**config.mk**
```make
export PLATFORM = asap7
export DESIGN_NAME = lut4_cfg_ctrl_flat
export DESIGN_NICKNAME = d
export VERILOG_FILES = /design/src/rtl/lut4_cfg_ctrl_pkg.sv /design/src/rtl/lut4_cfg_ctrl_if.sv /design/src/rtl/lut4_cfg_ctrl_cell.sv /design/src/rtl/lut4_cfg_ctrl.sv /design/src/flat_wrapper.sv
export SDC_FILE = /design/constraint.sdc
export NUM_CORES = 1
export LEC_CHECK = 0
export ABC_AREA = 1
export BUFFER_PORTS_ARGS = -buffer_cell BUFx2_ASAP7_75t_R
export CAP_MARGIN = 10
export CORE_MARGIN = 1
export CORE_UTILIZATION = 58
export CORNER = WC
export DETAILED_ROUTE_END_ITERATION = 10
export GPL_ROUTABILITY_DRIVEN = 0
export PLACE_DENSITY = 0.9
export SLEW_MARGIN = 10
export SYNTH_ARGS = -nofsm -noshare
export SYNTH_HDL_FRONTEND = slang
export SYNTH_SLANG_ARGS = --single-unit
```
**constraint.sdc**
```tcl
# times in ps, capacitances in fF
create_clock -name clk -period 360 [get_ports clk]
set_input_delay 72 -clock clk [delete_from_list [all_inputs] [get_ports clk]]
set_output_delay 72 -clock clk [all_outputs]
set_load 2 [all_outputs]
```
**src/rtl/lut4_cfg_ctrl_pkg.sv**
```systemverilog
// ============================================================================
// Module   : lut_cfg_pkg
// Brief    : Shared widths and controller state encoding for lut4_cfg_ctrl.
// Revision : 1.0 - initial release
// ============================================================================
`default_nettype none

package lut_cfg_pkg;

  localparam int LUT_K_DEFAULT = 4;
  localparam int CFG_W         = 2 ** LUT_K_DEFAULT;
  localparam int CNT_W         = LUT_K_DEFAULT;

  typedef enum logic [1:0] {
    IDLE   = 2'd0,
    SHIFT  = 2'd1,
    LOADED = 2'd2
  } cfg_state_e;

endpackage

`default_nettype wire

```
**src/rtl/lut4_cfg_ctrl_if.sv**
```systemverilog
// ============================================================================
// Module   : lut4_cfg_ctrl_if
// Brief    : Truth-table valid/ready channel (cfg_par with LUT_CFG_PARITY_EN).
// Revision : 1.0 - initial release
// ============================================================================
`default_nettype none

interface lut4_cfg_ctrl_if
  import lut_cfg_pkg::*;
#(
  parameter int DATA_W = CFG_W
) ();

  logic              cfg_valid;
  logic              cfg_ready;
  logic [DATA_W-1:0] cfg_data;
`ifdef LUT_CFG_PARITY_EN
  logic              cfg_par;
`endif

  modport master (
    output cfg_valid,
    output cfg_data,
`ifdef LUT_CFG_PARITY_EN
    output cfg_par,
`endif
    input  cfg_ready
  );

  modport slave (
    input  cfg_valid,
    input  cfg_data,
`ifdef LUT_CFG_PARITY_EN
    input  cfg_par,
`endif
    output cfg_ready
  );

endinterface

`default_nettype wire

```
**src/rtl/lut4_cfg_ctrl_cell.sv**
```systemverilog
// ============================================================================
// Module   : lut4_cell
// Brief    : LUT cell with serial configuration chain and 2^K:1 read mux.
// Revision : 1.0 - initial release
// ============================================================================
`default_nettype none

module lut4_cell
  import lut_cfg_pkg::*;
#(
  parameter int LUT_K = LUT_K_DEFAULT
) (
  input  logic             clk,
  input  logic             rst,
  input  logic             cfg_en,
  input  logic             cfg_din,
  input  logic [LUT_K-1:0] lut_in,
  output logic             lut_out
);

  localparam int CFG_WIDTH = 2 ** LUT_K;

  logic [CFG_WIDTH-1:0] chain_q;

  // First bit shifted in ends up at the top after CFG_WIDTH shifts.
  always_ff @(posedge clk or posedge rst) begin
    if (rst) begin
      chain_q <= '0;
    end else if (cfg_en) begin
      chain_q <= {chain_q[CFG_WIDTH-2:0], cfg_din};
    end
  end

  assign lut_out = chain_q[lut_in];

endmodule

`default_nettype wire

```
**src/rtl/lut4_cfg_ctrl.sv**
```systemverilog
// ============================================================================
// Module   : lut4_cfg_ctrl
// Brief    : Serial configuration controller for one LUT cell; masks X until
//            loaded. Optional parity check enabled by LUT_CFG_PARITY_EN.
// Revision : 1.0 - initial release
// ============================================================================
`default_nettype none

module lut4_cfg_ctrl
  import lut_cfg_pkg::*;
#(
  parameter int LUT_K = LUT_K_DEFAULT
) (
  input  logic             clk,
  input  logic             rst,
  lut4_cfg_ctrl_if.slave   cfg,
  input  logic [LUT_K-1:0] lut_in,
  output logic             X,
  output logic             busy,
  output logic             done,
  output logic             cfg_err
);

  localparam int               CFG_WIDTH = 2 ** LUT_K;
  localparam logic [LUT_K-1:0] CNT_LAST  = '1;

  cfg_state_e           state_q, state_d;
  logic [CFG_WIDTH-1:0] shadow_q, shadow_d;
  logic [LUT_K-1:0]     cnt_q, cnt_d;
  logic                 loaded_q, loaded_d;
  logic                 done_q, done_d;
  logic                 accept;
  logic                 par_ok;
  logic                 shift_en;
  logic                 lut_raw;

  assign cfg.cfg_ready = (state_q != SHIFT);
  assign accept        = cfg.cfg_valid && cfg.cfg_ready;

`ifdef LUT_CFG_PARITY_EN
  logic perr_q;
  logic err_q;

  assign par_ok = ~(^{cfg.cfg_data, cfg.cfg_par});

  // Rejection is flagged one edge after the accept that carried bad parity.
  always_ff @(posedge clk or posedge rst) begin
    if (rst) begin
      perr_q <= 1'b0;
      err_q  <= 1'b0;
    end else begin
      perr_q <= accept && !par_ok;
      err_q  <= perr_q;
    end
  end

  assign cfg_err = err_q;
`else
  assign par_ok  = 1'b1;
  assign cfg_err = 1'b0;
`endif

  always_comb begin
    state_d  = state_q;
    shadow_d = shadow_q;
    cnt_d    = cnt_q;
    loaded_d = loaded_q;
    done_d   = 1'b0;
    shift_en = 1'b0;
    case (state_q)
      IDLE, LOADED: begin
        if (accept && par_ok) begin
          shadow_d = cfg.cfg_data;
          cnt_d    = '0;
          loaded_d = 1'b0;
          state_d  = SHIFT;
        end
      end
      SHIFT: begin
        shift_en = 1'b1;
        shadow_d = {shadow_q[CFG_WIDTH-2:0], 1'b0};
        cnt_d    = cnt_q + 1'b1;
        if (cnt_q == CNT_LAST) begin
          state_d  = LOADED;
          loaded_d = 1'b1;
          done_d   = 1'b1;
        end
      end
      default: state_d = IDLE;
    endcase
  end

  always_ff @(posedge clk or posedge rst) begin
    if (rst) begin
      state_q  <= IDLE;
      shadow_q <= '0;
      cnt_q    <= '0;
      loaded_q <= 1'b0;
      done_q   <= 1'b0;
    end else begin
      state_q  <= state_d;
      shadow_q <= shadow_d;
      cnt_q    <= cnt_d;
      loaded_q <= loaded_d;
      done_q   <= done_d;
    end
  end

  lut4_cell #(
    .LUT_K (LUT_K)
  ) u_cell (
    .clk     (clk),
    .rst     (rst),
    .cfg_en  (shift_en),
    .cfg_din (shadow_q[CFG_WIDTH-1]),
    .lut_in  (lut_in),
    .lut_out (lut_raw)
  );

  assign X    = loaded_q & lut_raw;
  assign busy = (state_q == SHIFT);
  assign done = done_q;

endmodule

`default_nettype wire

```
**src/flat_wrapper.sv**
```systemverilog
// flat-port wrapper written by rule: the top's interface ports become plain ports
module lut4_cfg_ctrl_flat import lut_cfg_pkg::*;
#(
  parameter int LUT_K = LUT_K_DEFAULT
)
  (clk, rst, lut_in, X, busy, done, cfg_err, cfg_cfg_valid, cfg_cfg_data, cfg_cfg_ready);
  lut4_cfg_ctrl_if cfg_i ();
  input  logic clk;
  input  logic rst;
  input  logic [LUT_K-1:0] lut_in;
  output logic X;
  output logic busy;
  output logic done;
  output logic cfg_err;
  input wire logic [$bits(cfg_i.cfg_valid)-1:0] cfg_cfg_valid;
  input wire logic [$bits(cfg_i.cfg_data)-1:0] cfg_cfg_data;
  output wire logic [$bits(cfg_i.cfg_ready)-1:0] cfg_cfg_ready;
  assign cfg_i.cfg_valid = cfg_cfg_valid;
  assign cfg_i.cfg_data = cfg_cfg_data;
  assign cfg_cfg_ready = cfg_i.cfg_ready;
  lut4_cfg_ctrl #(.LUT_K(LUT_K)) u_core (.clk(clk), .rst(rst), .cfg(cfg_i), .lut_in(lut_in), .X(X), .busy(busy), .done(done), .cfg_err(cfg_err));
endmodule
```
==> results.md <==
- The pin count of the biggest net entering global routing is 27.
- The effective utilization at floorplan is 61.1%.
- Between clock sinks in the finished design, the worst skew comes to 8.64 ps.
- Together, buffers and inverters on the worst path number 1.
- The fraction of final layout cells with drive strength greater than 1 is between 30% and 40%.
- Among all flip-flop cells after synthesis, the most frequent one is DFFASRHQNx1_ASAP7_75t_R.
- The share of the synthesized area in the top cell type is between 40% and 50%.
- The first global-routing pass estimated around 870 um of wire.
- Timing would allow up to roughly 2400 MHz.
- The cell area after layout is 38.7 um2.
- The checks that failed: setup timing.
- Clock latency on the worst-skew pair, taken at its later pin, is about 81 ps.
- The number of DRC markers in iteration 0 is slightly below 100.
- The post-placement worst setup slack is 4.17 ps.
- The synthesized netlist contains 28 unique library cells.
- After detailed routing, the average wire length per cell comes to ~1.7 um.
- At the pin with the least slew margin, the transition time is ~150 ps.
- In this run the tightest slew margin relative to its limit is a little over half.
- The clock edge transition at the registers on the reported setup and hold paths is 56 ps.
- The async set-or-reset flop fraction in the synthesized netlist is 100%.
- The I/O pin total is 28.
- The overall track demand over capacity in global routing is ~8%.
- The deepest level of the CTS H-tree is 2.
- Of the total power, registers draw around 37%.
- The total power of the final layout is between 0.0005 and 0.0006 W.
- The most area-hungry cell type in the Yosys netlist is DFFASRHQNx1_ASAP7_75t_R.
- The minimum clock period is roughly 420 ps.
- The static leakage is approximately 360 nW.
- In this run, CTS created clock tree buffers numbering 5.
- The share of the Yosys chip area taken by registers is 48.9%.
- Setup slack on the worst reg-to-reg path comes out at -13 ps.
- For the worst setup path, the data arrival time is 348 ps.
- The antenna diode count is 0.
- Across all setup checks in the final design, the least slack found is -59.8 ps.
- In this design, the largest share of critical-path delay is due to flip-flops.
- The number of global-route vias before repair is between 1500 and 2000.
- The number of iterations in the first detailed-routing pass is 3.
- The worst hold path belongs to the class primary input to asynchronous set/reset pin.
- The kind of end point of the critical path is a primary output.
- The die boundary height is between 9 and 10 um.
- Setup repair after global routing could not meet its margin everywhere.
- The per-instance average area after synthesis is around 0.15 um2.
- STA puts the critical path data required time at around 290 ps.
- Across all layers, the routed design uses 2199 vias.
- The root buffer cell chosen for the clock tree is BUFx2_ASAP7_75t_R.
- The area growth from synthesis to layout is 24.8%.
- The summed instance area of the synthesized netlist is between 30 and 40 um2.
- The power density over the cells is between 10000 and 15000 mW/mm2.
- The total congestion overflow after global routing is 0.
- The total core area is between 50 and 60 um2.
- The count of final max-slew check failures came to 0.
- In this run the cell area measured after placement is around 36 um2.
- The number of sinks driven by the clock tree is 40.
- The number of placement rows is 26.
- STA classifies the critical path startpoint as a flop.
- The maximum root-to-sink buffer count is 2.
- The routed design has approximately 600 um of wire.
- In this run, the clock network consumes 10.3% of the power.
- At the end of the flow, the number of nets in the layout was 313.
- The proportion of power drawn by combinational gates is between 50% and 60%.
- The setup path with the least slack is of type flop to primary output.
- For the final routed database, the setup TNS stands at -138 ps.
- The worst-case IR drop observed on VDD is 3.58 mV.
- The flow ran to the end, but the final reports show violations.
- The detail route stage leaves a number of antenna-violating nets equal to 0.
- Detailed placement ended at an HPWL of roughly 400 um.
- Among the stages of the critical path, the cell type that occurs most often is NAND2x1_ASAP7_75t_R.
- The signal on the critical path passes through NAND2x1 > NAND2x1 > NAND2x1 > NAND2x1 > AOI21x1 > BUFx3.
- In this design, the stage delay of the slowest critical-path cell is ~120 ps.
- Synthesis handed over a netlist of 202 instances.
- From left edge to right edge, the die measures 9.31 um.
- The tightest hold path in the finished design has a slack of about 15 ps.
- The number of buffers added on ports is 26.
- The overall die area is ~87 um2.
- The layout has roughly 220 filler cells.
- The clock tree from TritonCTS is done.
- The vias per cell is about 6.4.
- By area the synthesized netlist is led by DFFASRHQNx1_ASAP7_75t_R, OAI21x1_ASAP7_75t_R, AOI21x1_ASAP7_75t_R, AO21x1_ASAP7_75t_R, NAND2x1_ASAP7_75t_R.
- The post-route fraction of the period consumed by the critical path is 117%.
- For this run, design rule violations remaining after detail routing come to 0.
- The net switching power is a little over 0.0002 W.
- On the critical path, the stage with the largest delay is an instance of DFFASRHQNx1_ASAP7_75t_R.
- Of all nets on the critical path, the largest fanout is 3.
- The synthesis warning total is 1.
- The count of final setup violators is 12.
- In this run switching power makes up slightly below 40% of total power.
- The tool flagged a number of max-cap violations equal to 0.
- The number of failing hold endpoints at the final stage is 0.
- Synthesis inferred 40 register bits.
- The internal portion of total power is 0.000327 W.
==> path summary, 6_finish.rpt <==
| kind | endpoint | cells past startpoint | startpoint |
|---|---|---|---|
| max | X | 6 | u_core.u_cell.chain_q[0]$_DFFE_PP0P_ |
| min reg2reg | u_core.shadow_q[10]$_DFFE_PP0P_ | 1 | u_core.shadow_q[10]$_DFFE_PP0P_ |
| max in group asynchronous | u_core.u_cell.chain_q[6]$_DFFE_PP0P_ | 3 | rst |
| min in group clk | u_core.shadow_q[0]$_DFFE_PP0P_ | 2 | cfg_cfg_data[0] |
| max reg2reg | u_core.cnt_q[3]$_DFFE_PP0P_ | 8 | u_core.state_q[0]$_DFFE_PP0P_ |
| min | u_core.shadow_q[8]$_DFFE_PP0P_ | 2 | rst |
==> cell type report <==
type                       instances  area (um2)  share of cell area [%]
sequential                        40        15.2                    39.2
multi-input combinational        125        13.1                    33.9
clock buffer                       7       0.642                    1.66
tie                               41        1.79                    4.63
tap                               52        1.52                    3.92
inverter                          22        1.14                    2.94
timing repair buffer              55        5.31                    13.7
==> cells in the mapped netlist (2+ instances only) <==
cell type,count
INVx2_ASAP7_75t_R,2
NAND2x1_ASAP7_75t_R,16
BUFx4f_ASAP7_75t_R,2
BUFx2_ASAP7_75t_R,4
BUFx3_ASAP7_75t_R,4
OAI21x1_ASAP7_75t_R,23
AND2x2_ASAP7_75t_R,2
AO21x1_ASAP7_75t_R,21
AO32x1_ASAP7_75t_R,2
OA21x2_ASAP7_75t_R,12
INVx1_ASAP7_75t_R,17
DFFASRHQNx1_ASAP7_75t_R,40
BUFx12f_ASAP7_75t_R,2
INVx3_ASAP7_75t_R,2
AOI21x1_ASAP7_75t_R,22
AO221x1_ASAP7_75t_R,3
NOR2x1_ASAP7_75t_R,16
BUFx6f_ASAP7_75t_R,2
==> per-layer routing <==
layer	up-vias	share of wire [%]	wire length [um]	global-route usage, %
M2	1201	35	207	18.2
M4	31	11	63	2.25
M5	0	5.8	34	3.72
M7	-	0	0	0
M3	166	48	285	14.4
M6	0	0	0	0
M1	801	-	-	-
==> cells in the final DEF (no fill, tap or decap) <==
master / instances
TIELOx1_ASAP7_75t_R: 1
BUFx3_ASAP7_75t_R: 4
AOI21x1_ASAP7_75t_R: 22
AND3x4_ASAP7_75t_R: 1
NOR2x1_ASAP7_75t_R: 16
OR3x1_ASAP7_75t_R: 1
BUFx10_ASAP7_75t_R: 1
AO32x1_ASAP7_75t_R: 2
INVx4_ASAP7_75t_R: 2
BUFx12f_ASAP7_75t_R: 3
XOR2x2_ASAP7_75t_R: 1
AND2x2_ASAP7_75t_R: 2
NAND2x2_ASAP7_75t_R: 1
OAI21x1_ASAP7_75t_R: 23
AO221x1_ASAP7_75t_R: 3
BUFx6f_ASAP7_75t_R: 8
OA21x2_ASAP7_75t_R: 12
NOR2x2_ASAP7_75t_R: 1
AOI22x1_ASAP7_75t_R: 1
INVx1_ASAP7_75t_R: 15
NAND2x1_ASAP7_75t_R: 16
AND2x4_ASAP7_75t_R: 1
AO22x2_ASAP7_75t_R: 1
INVx2_ASAP7_75t_R: 4
AO21x1_ASAP7_75t_R: 21
BUFx2_ASAP7_75t_R: 44
TIEHIx1_ASAP7_75t_R: 40
BUFx4f_ASAP7_75t_R: 2
INVx3_ASAP7_75t_R: 1
DFFASRHQNx1_ASAP7_75t_R: 40
==> worst reg2reg max path: cells and delay by family, from the launching register on <==
kind	cells	stage delay, ps
buffers and inverters	5	142
flip-flops	1	115
AND/OR/NAND/NOR	3	89
==> cells by family after synthesis <==
kind of cell / Yosys count / share of synthesized area [%]
flops: 40 / 48.9
compound gates: 85 / 29.9
buf+inv: 36 / 8.98
simple gates: 38 / 11.5
other cells: 2 / 0.282
xor+xnor: 1 / 0.517
==> sequential cells by signal, summed over array words and instances (netlist names) <==
name	flops
u_core.state_q	2
u_core.shadow_q	16
u_core.u_cell.chain_q	16
u_core.loaded_q	1
u_core.cnt_q	4
u_core.done	1
==> what timing repair did <==
item                                    in CTS  in global routing
pin swaps                                    1                  1
gates resized for setup                     16                 16
cloned                                       0                  3
hold buffers                                 0                  0
setup buffers                                9                  4
endpoints found under the setup margin       3                 15
==> power by group through the flow <==
stage / Clock (W) / Combinational [W] / Sequential (W)
2_1_floorplan: 0 / 0.000211 / 0.000196
6_report: 0.0000546 / 0.000280 / 0.000197
3_3_place_gp: 0 / 0.000220 / 0.000200
5_1_grt: 0.0000574 / 0.000292 / 0.000199
3_5_place_dp: 0 / 0.000224 / 0.000201
4_1_cts: 0.0000536 / 0.000249 / 0.000196
==> through the flow <==
step / cells / util [%]
2_1_floorplan: 241 / -
3_3_place_gp: 320 / 70.6
3_5_place_dp: 320 / 70.6
4_1_cts: 336 / 74.0
5_1_grt: 342 / 76.2
6_report: 342 / 76.2
Note: power is estimated with default switching activity, not from simulation.
